==> config.mk <==
export PLATFORM = asap7
export DESIGN_NAME = cipher_block_arbiter
export DESIGN_NICKNAME = d
export VERILOG_FILES = /design/src/rtl/zmodem_pkg.sv /design/src/rtl/rr_pick.sv /design/src/rtl/cipher_block_arbiter.sv
export SDC_FILE = /design/constraint.sdc
export NUM_CORES = 1
export LEC_CHECK = 0
export ABC_AREA = 1
export BUFFER_PORTS_ARGS = -buffer_cell BUFx3_ASAP7_75t_R
export CORE_AREA = 1.5 1.5 21.5 21.7
export CORNER = TC
export CTS_CLUSTER_DIAMETER = 8
export DETAILED_ROUTE_END_ITERATION = 7
export DIE_AREA = 0 0 23 23.2
export PLACE_DENSITY = 0.89
export REMOVE_ABC_BUFFERS = 1
export SKIP_CTS_REPAIR_TIMING = 1
export SLEW_MARGIN = 15
export SYNTH_ARGS = -nofsm -noshare
export SYNTH_HDL_FRONTEND = slang
export SYNTH_SLANG_ARGS = --single-unit
==> constraint.sdc <==
# times in ps, capacitances in fF
create_clock -name clk -period 1000 [get_ports clk]
set_input_delay 50 -clock clk [delete_from_list [all_inputs] [get_ports clk]]
set_output_delay 50 -clock clk [all_outputs]
set_load 2 [all_outputs]
==> src/rtl/zmodem_pkg.sv <==
// Shared definitions for the cipher block arbiter: FSM states and block width.
package zmodem_pkg;

  typedef enum logic [1:0] {
    IDLE  = 2'd0,
    HOLD  = 2'd1,
    STALL = 2'd2
  } arb_state_e;

  localparam int CIPHER_BLOCK_W = 128;

endpackage

==> src/rtl/rr_pick.sv <==
// Round-robin priority encoder: first set request at or after ptr, wrapping.
module rr_pick #(
  parameter int NUM_CH = 4,
  parameter int ID_W   = 2
) (
  input  logic [NUM_CH-1:0] req,
  input  logic [ID_W-1:0]   ptr,
  output logic [NUM_CH-1:0] gnt,
  output logic [ID_W-1:0]   gnt_id,
  output logic              any
);

  // Walk the offsets from ptr in priority order; the first requester wins.
  always_comb begin
    gnt    = '0;
    gnt_id = '0;
    any    = 1'b0;
    for (int unsigned k = 0; k < NUM_CH; k++) begin
      for (int unsigned c = 0; c < NUM_CH; c++) begin
        if (!any && req[c] && (((32'(ptr) + k) % NUM_CH) == c)) begin
          gnt[c] = 1'b1;
          gnt_id = ID_W'(c);
          any    = 1'b1;
        end
      end
    end
  end

endmodule

==> src/rtl/cipher_block_arbiter.sv <==
// Shares one block decryptor among NUM_CH deserializer channels with
// round-robin grants, hold-until-accept output registers, stall detection
// and a transfer counter.
module cipher_block_arbiter
  import zmodem_pkg::*;
#(
  parameter int NUM_CH    = 4,
  parameter int BLOCK_W   = CIPHER_BLOCK_W,
  parameter int ID_W      = 2,
  parameter int STALL_MAX = 1024
) (
  input  logic                      clk,
  input  logic                      reset,
  input  logic                      enable,
  input  logic                      flush,
  input  logic [NUM_CH*BLOCK_W-1:0] ch_block,
  input  logic [NUM_CH-1:0]         ch_valid,
  output logic [NUM_CH-1:0]         ch_ready,
  output logic [BLOCK_W-1:0]        dec_block,
  output logic [ID_W-1:0]           dec_ch_id,
  output logic                      dec_valid,
  input  logic                      dec_ready,
  output logic                      stall_err,
  output logic [15:0]               grant_cnt
);

  localparam int CNT_W = (STALL_MAX > 2) ? $clog2(STALL_MAX) : 1;

  arb_state_e          state, state_next;
  logic [ID_W-1:0]     rr_ptr;
  logic [CNT_W-1:0]    stall_cnt;
  logic [NUM_CH-1:0]   gnt;
  logic [ID_W-1:0]     gnt_id;
  logic                any;
  logic                xfer;
  logic                capture;
  logic [BLOCK_W-1:0]  sel_block;

  assign xfer = dec_valid & dec_ready;

  rr_pick #(
    .NUM_CH (NUM_CH),
    .ID_W   (ID_W)
  ) u_pick (
    .req    (ch_valid),
    .ptr    (rr_ptr),
    .gnt    (gnt),
    .gnt_id (gnt_id),
    .any    (any)
  );

  // Winning channel's block, selected from the flat input bus.
  always_comb begin
    sel_block = '0;
    for (int unsigned i = 0; i < NUM_CH; i++) begin
      if (gnt[i]) sel_block = ch_block[i*BLOCK_W +: BLOCK_W];
    end
  end

  // FSM state register.
  always_ff @(posedge clk) begin
    if (reset) state <= IDLE;
    else       state <= state_next;
  end

  // Grant qualification and next-state logic. A grant in HOLD is only
  // allowed on a transfer cycle so the output register is free to reload.
  always_comb begin
    state_next = state;
    capture    = 1'b0;
    ch_ready   = '0;
    if (!reset && enable && !flush && any &&
        (state == IDLE || (state == HOLD && xfer))) begin
      capture  = 1'b1;
      ch_ready = gnt;
    end
    if (flush) begin
      state_next = IDLE;
    end else begin
      unique case (state)
        IDLE:    if (capture) state_next = HOLD;
        HOLD: begin
          if (xfer)                                     state_next = capture ? HOLD : IDLE;
          else if (stall_cnt == CNT_W'(STALL_MAX - 1))  state_next = STALL;
        end
        STALL:   if (xfer) state_next = IDLE;
        default: state_next = IDLE;
      endcase
    end
  end

  // Stall counter: counts consecutive unaccepted HOLD cycles.
  always_ff @(posedge clk) begin
    if (reset)
      stall_cnt <= '0;
    else if (state == HOLD && state_next == HOLD && !dec_ready)
      stall_cnt <= stall_cnt + 1'b1;
    else
      stall_cnt <= '0;
  end

  // Output registers, round-robin pointer, sticky stall flag, transfer count.
  always_ff @(posedge clk) begin
    if (reset) begin
      dec_block <= '0;
      dec_ch_id <= '0;
      dec_valid <= 1'b0;
      stall_err <= 1'b0;
      grant_cnt <= '0;
      rr_ptr    <= '0;
    end else begin
      dec_valid <= (state_next != IDLE);
      if (flush) begin
        stall_err <= 1'b0;
        grant_cnt <= '0;
      end else begin
        if (xfer) grant_cnt <= grant_cnt + 16'd1;
        if (state == HOLD && state_next == STALL) stall_err <= 1'b1;
        if (capture) begin
          dec_block <= sel_block;
          dec_ch_id <= gnt_id;
          rr_ptr    <= (gnt_id == ID_W'(NUM_CH - 1)) ? '0 : gnt_id + 1'b1;
        end
      end
    end
  end

endmodule

==> impl_summary.log, run 1 <==
[metrics] run status: finished, violations left
[metrics] violated checks: max-slew violations
[metrics] M3 track utilization from global routing: between 20% and 30%
[metrics] cts bufs inserted: 17
[metrics] M4 GRT Util: 9.03%
[metrics] fmax: 1400 MHz
[metrics] number of synthesized register bits: 162
[metrics] via count of the first global-routing pass: 16034
[metrics] startpoint types: flip-flop
[metrics] part of the Yosys area used for sequential elements: 26.0%
[metrics] Final Hold Fails: 0
[metrics] max-capacitance violation count: 0
[metrics] number of distinct library cells after synthesis: 28
[metrics] number of sinks handled by clock tree synthesis: 162
[metrics] drt drc: 0
[metrics] launch point of the worst reg-to-reg path: rr_ptr[1]
[metrics] grt M2 use: roughly a quarter
[metrics] average via count per standard cell: approximately 6.6
[metrics] time the worst path needs with I/O delays and setup: 714 ps
[metrics] clock root buffer: BUFx4_ASAP7_75t_R
[metrics] final slew viol count: 15
[metrics] clock transition at the register clock pins on the worst setup and hold paths after CTS: approximately 17 ps
[metrics] number of nets still failing antenna checks after routing: 0
[metrics] IR Drop Worst-Case VDD: about 1.6 mV
[metrics] Syn Inst Count: 1761
[metrics] smallest setup slack after layout: 286 ps
[metrics] Post-synth top flop: DFFHQNx1_ASAP7_75t_R
[metrics] cell area after synthesis: 182 um^2
[metrics] share of cells above drive strength 1: 41.0%
[metrics] end of the worst hold path: dec_block[15]
[metrics] category of the critical setup timing path: flip-flop to output port
[metrics] die extent in y: 23.2 um
[metrics] pre-CTS WS: 418 ps
[metrics] reported leakage power: around 260 nW
[metrics] pin count of the biggest net entering global routing: 110
[metrics] Worst Reg-to-Reg Cells: 18
[metrics] global-route wire length before repair: approximately 8.5 mm
[metrics] latest clock arrival within the worst-skew pair: 87 ps
[metrics] Die Footprint: around 530 um^2
[metrics] RSZ-0062 raised after global routing: no
[metrics] number of antenna cells inserted: 0
[metrics] grt ovf: 0
[metrics] final worst clock skew: around 5.3 ps
[metrics] flop2flop setup slack: about 330 ps
[metrics] Setup-failing EPs final: 0
[metrics] type of destination of the critical path: output port
[metrics] PwrDens: 2420 mW/mm^2
[metrics] depth of the CTS H-tree: 4
[metrics] routability congestion estimate: 0.618
[metrics] clock tree from TritonCTS: built
[metrics] total power of the final layout: 658 uW
[metrics] final worst-path cycle share: 71.4%
[metrics] Cells on Worst Hold Path: 5
[metrics] startpoint of the worst hold path: ch_block[271]
[metrics] total routing resource utilization after global routing: 12.6%
[metrics] FFs w/ async S/R, synth: 0%
[metrics] number of detailed-routing iterations run before antenna repair: 4
[metrics] worst-path fanout max: 62
[metrics] core region area: 399 um^2
[metrics] Post-Place Cell Area: 238 um^2
[metrics] arrival time at the worst endpoint: 664 ps
[metrics] capturing point of the worst reg2reg path: dec_block[14]
[metrics] Fillers: 1559
[metrics] Synth Area per Inst: 0.103 um^2
[metrics] classification of the worst-slack hold path: input pin to flip-flop
[metrics] summed area of non-filler cells in the final layout: about 270 um^2
[metrics] IO Port Bufs: 672
[metrics] routed wire length: 6.84 mm
[metrics] initial cell density of the core: 45.5%
[metrics] standard-cell row count: 74
[metrics] most common library cell in the layout ignoring fill and taps: BUFx3_ASAP7_75t_R
[metrics] most frequent cells in the layout: BUFx3_ASAP7_75t_R, INVx1_ASAP7_75t_R, BUFx2_ASAP7_75t_R
[metrics] required time reported for the critical path endpoint: 950 ps
[metrics] I/O Pins: 673
[metrics] maximum number of buffers from clock root to sink: 2
[metrics] Chip Width: 23 um
[metrics] Worst Max-Slew Pin Slew: 326 ps
[metrics] GRT busiest layer: M2
[metrics] vias after detailed routing: 19070
[metrics] Yosys warning count: 1
[metrics] net count reported at finish: 3258
[metrics] detail-routed net length per standard cell: around 2.4 um
[metrics] post-detailed-placement half-perimeter wirelength: 4.87 mm
[metrics] Max-Slew Margin vs Limit: -1.90%
[metrics] violation count after the first detailed-routing iteration: 234
[metrics] area growth from synthesis to final layout: 49.6%
area by class of cell:
class | count | area [um^2] | area share [%]
clock buffer | 27 | 5.39 | 1.98
clock inverter | 4 | 0.321 | 0.118
inverter | 436 | 19.1 | 7.04
multi-input combinational | 1056 | 107 | 39.2
sequential | 162 | 47.2 | 17.4
tap | 148 | 4.32 | 1.59
timing repair buffer | 1064 | 88.9 | 32.7
stage by stage:
step	utilization, %	hold slack [ps]	setup TNS [ps]	cells
after floorplan	-	44.7	-47558	1654
after global placement	59.6	59.0	0	2488
after detailed placement	59.6	59.0	0	2488
after CTS	61.0	-21.0	0	2519
after global routing	68.1	0.858	0	2897
final	68.1	5.98	0	2897
metal layers:
layer | vias up | share of wire (%) | wire (um)
M7 | - | 0.10 | 7
M6 | 4 | 0.044 | 3
M5 | 6 | 8.6 | 590
M4 | 445 | 16 | 1130
M3 | 1733 | 47 | 3230
M2 | 9565 | 27 | 1880
M1 | 7317 | - | -
power by group:
part / switching, mW / internal, mW
clock: 0.0778 / 0.112
combinational: 0.137 / 0.120
sequential: 0.00561 / 0.204
synthesized netlist by cell type, types with 3 or more instances:
master / number / area [um^2]
AND4x1_ASAP7_75t_R: 3 / 0.306
BUFx6f_ASAP7_75t_R: 13 / 1.90
XNOR2x2_ASAP7_75t_R: 4 / 0.642
NOR2x1_ASAP7_75t_R: 285 / 24.9
BUFx3_ASAP7_75t_R: 5 / 0.437
NAND3x1_ASAP7_75t_R: 8 / 1.28
AND3x1_ASAP7_75t_R: 26 / 2.27
DFFHQNx1_ASAP7_75t_R: 162 / 47.2
BUFx2_ASAP7_75t_R: 89 / 6.49
OAI21x1_ASAP7_75t_R: 135 / 15.7
INVx1_ASAP7_75t_R: 434 / 19.0
NAND2x1_ASAP7_75t_R: 149 / 13.0
XOR2x2_ASAP7_75t_R: 4 / 0.642
AND2x2_ASAP7_75t_R: 10 / 0.875
OR5x1_ASAP7_75t_R: 3 / 0.350
OR3x1_ASAP7_75t_R: 7 / 0.612
OR4x1_ASAP7_75t_R: 7 / 0.714
AO21x1_ASAP7_75t_R: 141 / 12.3
AOI21x1_ASAP7_75t_R: 261 / 30.4
registers in the layout, summed over array words and instances (netlist names):
| register | count |
|---|---|
| rr_ptr | 2 |
| state | 2 |
| dec_block | 128 |
| stall_cnt | 10 |
| dec_valid | 1 |
| grant_cnt | 16 |
| stall_err | 1 |
| dec_ch_id | 2 |
worst max-delay path by stage:
stage               from             to  slack, ps  cells past startpoint
4_1_cts        rr_ptr[1]    ch_ready[2]        319                     14
5_1_grt        rr_ptr[1]    ch_ready[2]        275                     14
3_5_place_dp   rr_ptr[1]  dec_block[14]        418                     15
3_3_place_gp   rr_ptr[0]    ch_ready[2]        426                     14
6_report       rr_ptr[1]    ch_ready[2]        286                     14
2_1_floorplan  rr_ptr[1]    ch_ready[1]       -440                     11
cells by family (layout without fill, tap and decap cells):
| family | after synthesis | count (layout) | share of synthesized area, % |
|---|---|---|---|
| xor+xnor | 8 | 8 | 0.706 |
| buf+inv | 543 | 1531 | 15.4 |
| simple gates | 507 | 507 | 25.4 |
| flops | 162 | 162 | 26.0 |
| compound gates | 541 | 541 | 32.5 |
worst max-delay path: stages, from the launching register on:
cell and delay [ps]:
DFFHQNx1_ASAP7_75t_R 84, INVx2_ASAP7_75t_R 30, NAND3x1_ASAP7_75t_R 22, NAND2x2_ASAP7_75t_R 23, NOR3x2_ASAP7_75t_R 21, NAND3x2_ASAP7_75t_R 22
NOR3x2_ASAP7_75t_R 23, NAND3x2_ASAP7_75t_R 21, NOR3x1_ASAP7_75t_R 23, NAND3x1_ASAP7_75t_R 27, NAND2x1_ASAP7_75t_R 18, OAI21x1_ASAP7_75t_R 72
BUFx6f_ASAP7_75t_R 54, NOR2x1_ASAP7_75t_R 33, BUFx3_ASAP7_75t_R 32
Power figures use the tool's default switching activity.
==> run 2, diff against run 1 <==
clock period = 720 ps   (was 1000 ps; I/O delays follow)
==> impl_summary.log, run 2 (same netlist as run 1, synthesis figures left out) <==
[metrics] M3 WL post-DR: 3.47 mm (+7.5%)
[metrics] routability congestion estimate: 0.616 (-0.31%)
[metrics] Worst Max-Slew Pin Slew: 268 ps (-57.7 ps)
[metrics] Setup-failing EPs final: 0 (unchanged)
[metrics] fraction of power spent switching nets: 34.6% (+1.1 points)
[metrics] required time reported for the critical path endpoint: 794 ps (-156 ps)
[metrics] Chip Width: 23 um (unchanged)
[metrics] routed wire length: 7.27 mm (+6.4%)
[metrics] register with the highest flop count: dec_block
[metrics] final slew viol count: 0 (-15)
[metrics] fmax: 1630 MHz
[metrics] die extent in y: 23.2 um (unchanged)
[metrics] arrival time at the worst endpoint: 688 ps (+25 ps)
[metrics] reported leakage power: 266 nW (+4.3%)
[metrics] Max-Slew Margin vs Limit: 16.1% (+18 points)
[metrics] vias after detailed routing: 20200 (+5.9%)
[metrics] type of destination of the critical path: flip-flop
[metrics] max-capacitance violation count: 0 (unchanged)
[metrics] power dissipated by switching net loads: 316 uW (+43%)
[metrics] drt drc: 0 (unchanged)
[metrics] total routing resource utilization after global routing: 12.9% (+0.27 points)
[metrics] Final Hold Fails: 0 (unchanged)
[metrics] time the worst path needs with I/O delays and setup: 614 ps
[metrics] IO Port Bufs: 672 (unchanged)
[metrics] category of the critical setup timing path: flip-flop to flip-flop
[metrics] I/O Pins: 673 (unchanged)
[metrics] maximum number of buffers from clock root to sink: 2 (unchanged)
[metrics] Cells on Worst Hold Path: 6 (+1)
[metrics] flip-flop count of the largest register, all copies and words added: 128 (unchanged)
[metrics] setup TNS: 0 ps (unchanged)
[metrics] Die Footprint: 534 um^2 (unchanged)
[metrics] cts bufs inserted: 17 (unchanged)
[metrics] final worst-path cycle share: 85.3%
[metrics] net count reported at finish: 3416 (+4.8%)
[metrics] classification of the worst-slack hold path: input pin to flip-flop
[metrics] core region area: 399 um^2 (unchanged)
[metrics] detail-routed net length per standard cell: 2.38 um (+0.87%)
[metrics] registers with the highest flip-flop counts: dec_block: 128 flops, grant_cnt: 16 flops, stall_cnt: 10 flops
[metrics] most frequent cells in the layout: BUFx3_ASAP7_75t_R, BUFx2_ASAP7_75t_R, INVx1_ASAP7_75t_R
[metrics] standard-cell row count: 74 (unchanged)
[metrics] Seq pwr share: 32.1% (+0.2 points)
[metrics] average via count per standard cell: 6.61 (+0.41%)
[metrics] share of cells above drive strength 1: 44.2% (+3.2 points)
[metrics] PwrDens: 3220 mW/mm^2 (+33%)
[metrics] clock root buffer: BUFx4_ASAP7_75t_R
[metrics] grt ovf: 0 (unchanged)
[metrics] M4 wire length: 1.19 mm (+5.3%)
[metrics] IR Drop Worst-Case VDD: 1.58 mV (-1.6%)
[metrics] violation count after the first detailed-routing iteration: 240 (+2.6%)
[metrics] number of nets still failing antenna checks after routing: 0 (unchanged)
[metrics] number of sinks handled by clock tree synthesis: 162 (unchanged)
[metrics] initial cell density of the core: 45.5% (unchanged)
[metrics] Worst Reg-to-Reg Cells: 18 (unchanged)
[metrics] smallest setup slack after layout: 106 ps (-180 ps)
[metrics] run status: finished clean
[metrics] number of antenna cells inserted: 0 (unchanged)
[metrics] M2 wire length: 2.02 mm (+7.5%)
[metrics] area growth from synthesis to final layout: 55.5%
[metrics] startpoint types: flip-flop
[metrics] global-route wire length before repair: 8.71 mm (+2.1%)
[metrics] combinational cell fraction of total power: 41.8% (+2.6 points)
[metrics] post-detailed-placement half-perimeter wirelength: 5.02 mm (+3.1%)
[metrics] share of total power in the clock network: 26.1% (-2.8 points)
[metrics] depth of the CTS H-tree: 4 (unchanged)
[metrics] via count of the first global-routing pass: 16596 (+3.5%)
[metrics] pre-CTS WS: 160 ps (-258 ps)
[metrics] internal power of the cells: 595 uW (+36%)
[metrics] final worst clock skew: 5.70 ps (+0.364 ps)
[metrics] Fillers: 1382 (-11%)
[metrics] most common library cell in the layout ignoring fill and taps: BUFx3_ASAP7_75t_R
[metrics] clock transition at the register clock pins on the worst setup and hold paths after CTS: 17 ps (about the same)
[metrics] worst-path fanout max: 44 (-29%)
[metrics] number of detailed-routing iterations run before antenna repair: 4 (unchanged)
[metrics] pin count of the biggest net entering global routing: 85 (-23%)
[metrics] RSZ-0062 raised after global routing: no
[metrics] clock tree from TritonCTS: built
[metrics] latest clock arrival within the worst-skew pair: 86 ps (about the same)
-- run 2: changes by cell type in the layout (fill, tap and decap cells not counted), sizes merged --
cell	change
BUF	+158
INV	+1
-- run 2: final timing paths --
check / startpoint / endpoint / slack (ps)
setup / recovery: rr_ptr[1] / dec_block[119] / 106
hold / removal: ch_block[272] / dec_block[16] / 3
setup reg to reg: rr_ptr[1] / dec_block[119] / 106
hold reg to reg: dec_ch_id[0] / dec_ch_id[0] / 59
-- run 2: worst max-delay path, stage by stage, from the launching register on --
cell and delay [ps]:
DFFHQNx1_ASAP7_75t_R 86, INVx2_ASAP7_75t_R 31, NAND3x1_ASAP7_75t_R 22, NAND2x2_ASAP7_75t_R 22
NOR3x2_ASAP7_75t_R 21, NAND3x2_ASAP7_75t_R 22, NOR3x2_ASAP7_75t_R 22, NAND3x2_ASAP7_75t_R 20
NOR2x1_ASAP7_75t_R 18, INVx1_ASAP7_75t_R 14, OAI21x1_ASAP7_75t_R 16, AOI21x1_ASAP7_75t_R 30
OAI21x1_ASAP7_75t_R 79, BUFx6f_ASAP7_75t_R 64, NOR2x1_ASAP7_75t_R 31, NOR2x1_ASAP7_75t_R 15
BUFx2_ASAP7_75t_R 21, AOI21x1_ASAP7_75t_R 11, BUFx2_ASAP7_75t_R 20
-- run 2: layout make-up --
class	instances	area (um^2)	share of cell area (%)
Multi-Input combinational cell	1056	107	37.7
Sequential cell	162	47.2	16.7
Inverter	436	19.1	6.77
Timing Repair Buffer	1222	100	35.5
Tap cell	148	4.32	1.53
Clock inverter	5	0.437	0.155
Clock buffer	27	4.67	1.65
-- run 2: per-layer routing --
layer / vias up / global-route usage (%)
M1: 7634 / -
M2: 10119 / 24.1
M3: 1955 / 23.4
M4: 488 / 9.18
M5: 4 / 7.61
M6: 0 / 0
M7: - / 0
-- run 2: power by group through the flow --
stage,clock (mW),sequential (mW),combinational (mW)
6_report,0.238,0.292,0.381
4_1_cts,0.238,0.292,0.316
2_1_floorplan,0,0.299,0.254
3_5_place_dp,0,0.300,0.315
5_1_grt,0.246,0.292,0.394
3_3_place_gp,0,0.300,0.311
-- run 2: through the flow --
stage          power, mW  instances  util (%)  instance area, um^2  hold WS (ps)
6_report           0.911       3056      70.8                  283          3.22
5_1_grt            0.932       3056      70.8                  283        -0.732
4_1_cts            0.846       2546      61.5                  245         -35.2
3_5_place_dp       0.616       2514      60.2                  240          59.3
3_3_place_gp       0.611       2514      60.2                  240          59.0
2_1_floorplan      0.553       1654         -                  173          30.7
==> run 3, diff against run 2 <==
==> constraint.sdc (replaced) <==
# times in ps, capacitances in fF
create_clock -name clk -period 720 [get_ports clk]
set_input_delay 144 -clock clk [delete_from_list [all_inputs] [get_ports clk]]
set_output_delay 144 -clock clk [all_outputs]
set_load 2 [all_outputs]
==> impl_summary.log, run 3 (same netlist as run 1, synthesis figures left out) <==
[metrics] total power of the final layout: 871 uW (-4.4%)
[metrics] IO Port Bufs: 672 (unchanged)
[metrics] cts bufs inserted: 17 (unchanged)
[metrics] drt drc: 0 (unchanged)
[metrics] cell family contributing the most delay on the critical path: simple AND/OR/NAND/NOR gates
[metrics] number of cells in the design after placement: 2496 (-0.72%)
[metrics] final worst-path cycle share: 89.9% (+4.6 points)
[metrics] most frequent cells in the layout: BUFx3_ASAP7_75t_R, INVx1_ASAP7_75t_R, NOR2x1_ASAP7_75t_R
[metrics] M3 WL post-DR: 2.47 mm (-29%)
[metrics] total routing resource utilization after global routing: 13.0% (+0.092 points)
[metrics] worst-path fanout max: 10 (-77%)
[metrics] combinational cell fraction of total power: 36.4% (-5.4 points)
[metrics] maximum number of buffers from clock root to sink: 2 (unchanged)
[metrics] pin count of the biggest net entering global routing: 119 (+40%)
[metrics] die extent in y: 23.2 um (unchanged)
[metrics] instance count on the critical path: 13 (-5)
[metrics] power dissipated by switching net loads: 287 uW (-9.0%)
[metrics] max-capacitance violation count: 0 (unchanged)
[metrics] final slew viol count: 0 (unchanged)
[metrics] initial cell density of the core: 45.5% (unchanged)
[metrics] routability congestion estimate: 0.634 (+3.0%)
[metrics] share of cells above drive strength 1: 31.9% (-12 points)
[metrics] standard-cell row count: 74 (unchanged)
[metrics] grt ovf: 0 (unchanged)
[metrics] Cells on Worst Hold Path: 1 (-5)
[metrics] M4 wire length: 1.01 mm (-15%)
[metrics] CP most frequent cell: NAND3x1_ASAP7_75t_R
[metrics] post-detailed-placement half-perimeter wirelength: 4.97 mm (-0.94%)
[metrics] Chip Width: 23 um (unchanged)
[metrics] depth of the CTS H-tree: 4 (unchanged)
[metrics] number of nets still failing antenna checks after routing: 0 (unchanged)
[metrics] share of total power in the clock network: 30.1% (+4.0 points)
[metrics] PwrDens: 3540 mW/mm^2 (+9.8%)
[metrics] flip-flop count of the largest register, all copies and words added: 128 (unchanged)
[metrics] most common library cell in the layout ignoring fill and taps: BUFx3_ASAP7_75t_R
[metrics] Worst Max-Slew Pin Slew: 230 ps (-37.9 ps)
[metrics] number of antenna cells inserted: 0 (unchanged)
[metrics] non-filler cells in the finished layout: 2531 (-17%)
[metrics] crit path cell chain: INVx2 > NAND3x1 > NAND2x2 > NOR3x2 > NAND3x2 > NOR3x2 > NAND3x2 > NOR3x1 > NAND3x1 > NAND3x1 > AO21x1 > NOR2x1 > BUFx3
[metrics] via count of the first global-routing pass: 16439 (-0.95%)
[metrics] category of the critical setup timing path: flip-flop to output port
[metrics] reported leakage power: 226 nW (-15%)
[metrics] routed wire length: 5.89 mm (-19%)
[metrics] Max-Slew Margin vs Limit: 28.0% (+12 points)
[metrics] worst hold slack: 61.0 ps (+57.7 ps)
[metrics] M2 wire length: 1.76 mm (-13%)
[metrics] type of destination of the critical path: output port
[metrics] clock tree from TritonCTS: built
[metrics] Worst Reg-to-Reg Cells: 17 (-1)
[metrics] I/O Pins: 673 (unchanged)
[metrics] Die Footprint: 534 um^2 (unchanged)
[metrics] clock root buffer: BUFx4_ASAP7_75t_R
[metrics] area growth from synthesis to final layout: 35.3%
[metrics] detail-routed net length per standard cell: 2.33 um (-2.2%)
[metrics] clock transition at the register clock pins on the worst setup and hold paths after CTS: 18 ps (about the same)
[metrics] violation count after the first detailed-routing iteration: 254 (+5.8%)
[metrics] number of sinks handled by clock tree synthesis: 162 (unchanged)
[metrics] time the worst path needs with I/O delays and setup: 647 ps (+33.0 ps)
[metrics] number of detailed-routing iterations run before antenna repair: 4 (unchanged)
[metrics] Final Hold Fails: 0 (unchanged)
[metrics] core region area: 399 um^2 (unchanged)
[metrics] vias after detailed routing: 16458 (-19%)
[metrics] average via count per standard cell: 6.50 (-1.6%)
[metrics] final worst clock skew: 6.38 ps (+0.680 ps)
[metrics] register with the highest flop count: dec_block
[metrics] classification of the worst-slack hold path: flip-flop to flip-flop
[metrics] delay contributed by the slowest stage of the critical path: 86 ps (about the same)
[metrics] cell with the largest stage delay on the worst path: DFFHQNx1_ASAP7_75t_R
[metrics] required time reported for the critical path endpoint: 576 ps (-218 ps)
[metrics] run status: finished clean
[metrics] latest clock arrival within the worst-skew pair: 86 ps (about the same)
[metrics] Setup-failing EPs final: 0 (unchanged)
[metrics] registers with the highest flip-flop counts: dec_block: 128 flops, grant_cnt: 16 flops, stall_cnt: 10 flops
[metrics] RSZ-0062 raised after global routing: no
[metrics] net count reported at finish: 2891 (-15%)
[metrics] buffers plus inverters on the worst setup path: 2 (-3)
[metrics] internal power of the cells: 583 uW (-2.0%)
[metrics] arrival time at the worst endpoint: 503 ps (-185 ps)
[metrics] IR Drop Worst-Case VDD: 1.59 mV (+0.56%)
[metrics] Seq pwr share: 33.5% (+1.4 points)
[metrics] fmax: 1550 MHz (-5.1%)
[metrics] startpoint types: flip-flop
[metrics] global-route wire length before repair: 8.77 mm (+0.67%)
[metrics] fraction of power spent switching nets: 33.0% (-1.7 points)
==> run 3: worst paths after layout <==
| path | slack [ps] | endpoint | start |
|---|---|---|---|
| worst min-delay path | 61 | dec_ch_id[0] | dec_ch_id[0] |
| worst max-delay path | 73 | ch_ready[3] | rr_ptr[1] |
| worst min register to register | 61 | dec_ch_id[0] | dec_ch_id[0] |
| worst max register to register | 97 | dec_block[96] | rr_ptr[1] |
==> run 3: power groups by stage <==
stage | Sequential (mW) | Combinational, mW | Clock, mW
6_report | 0.291 | 0.317 | 0.262
5_1_grt | 0.292 | 0.332 | 0.272
4_1_cts | 0.292 | 0.313 | 0.264
3_5_place_dp | 0.300 | 0.313 | 0
3_3_place_gp | 0.300 | 0.309 | 0
2_1_floorplan | 0.299 | 0.254 | 0
==> run 3: area by class of cell <==
type,instances,area [um^2]
sequential,162,47.2
tap,148,4.32
multi-input combinational,1056,107
clock inverter,4,0.321
fill,1981,153
timing repair buffer,697,62.8
inverter,436,19.1
clock buffer,28,5.48
==> run 3: per-layer routing <==
layer | vias to the layer above | GRT usage (%) | part of all wire, %
M3 | 1301 | 23.5 | 42
M6 | 0 | 0 | 0
M5 | 0 | 8.03 | 11
M2 | 8155 | 23.9 | 30
M4 | 418 | 9.31 | 17
M1 | 6584 | - | -
M7 | - | 0 | 0
==> run 3: worst reg2reg max path, delay by kind of cell (launching register included) <==
family | cells | stage delay [ps]
simple gates | 9 | 256
flops | 1 | 86
compound gates | 4 | 90
buf+inv | 4 | 177
==> run 3: metrics by stage <==
| step | TNS, ps | area (um^2) | util (%) | setup WS (ps) |
|---|---|---|---|---|
| after floorplan | -91661 | 173 | - | -851 |
| after detailed placement | 0 | 239 | 59.8 | 98.1 |
| after CTS | 0 | 245 | 61.3 | 65.4 |
| after global placement | 0 | 239 | 59.8 | 109 |
| after global routing | 0 | 246 | 61.6 | 41.8 |
| final | 0 | 246 | 61.6 | 72.8 |
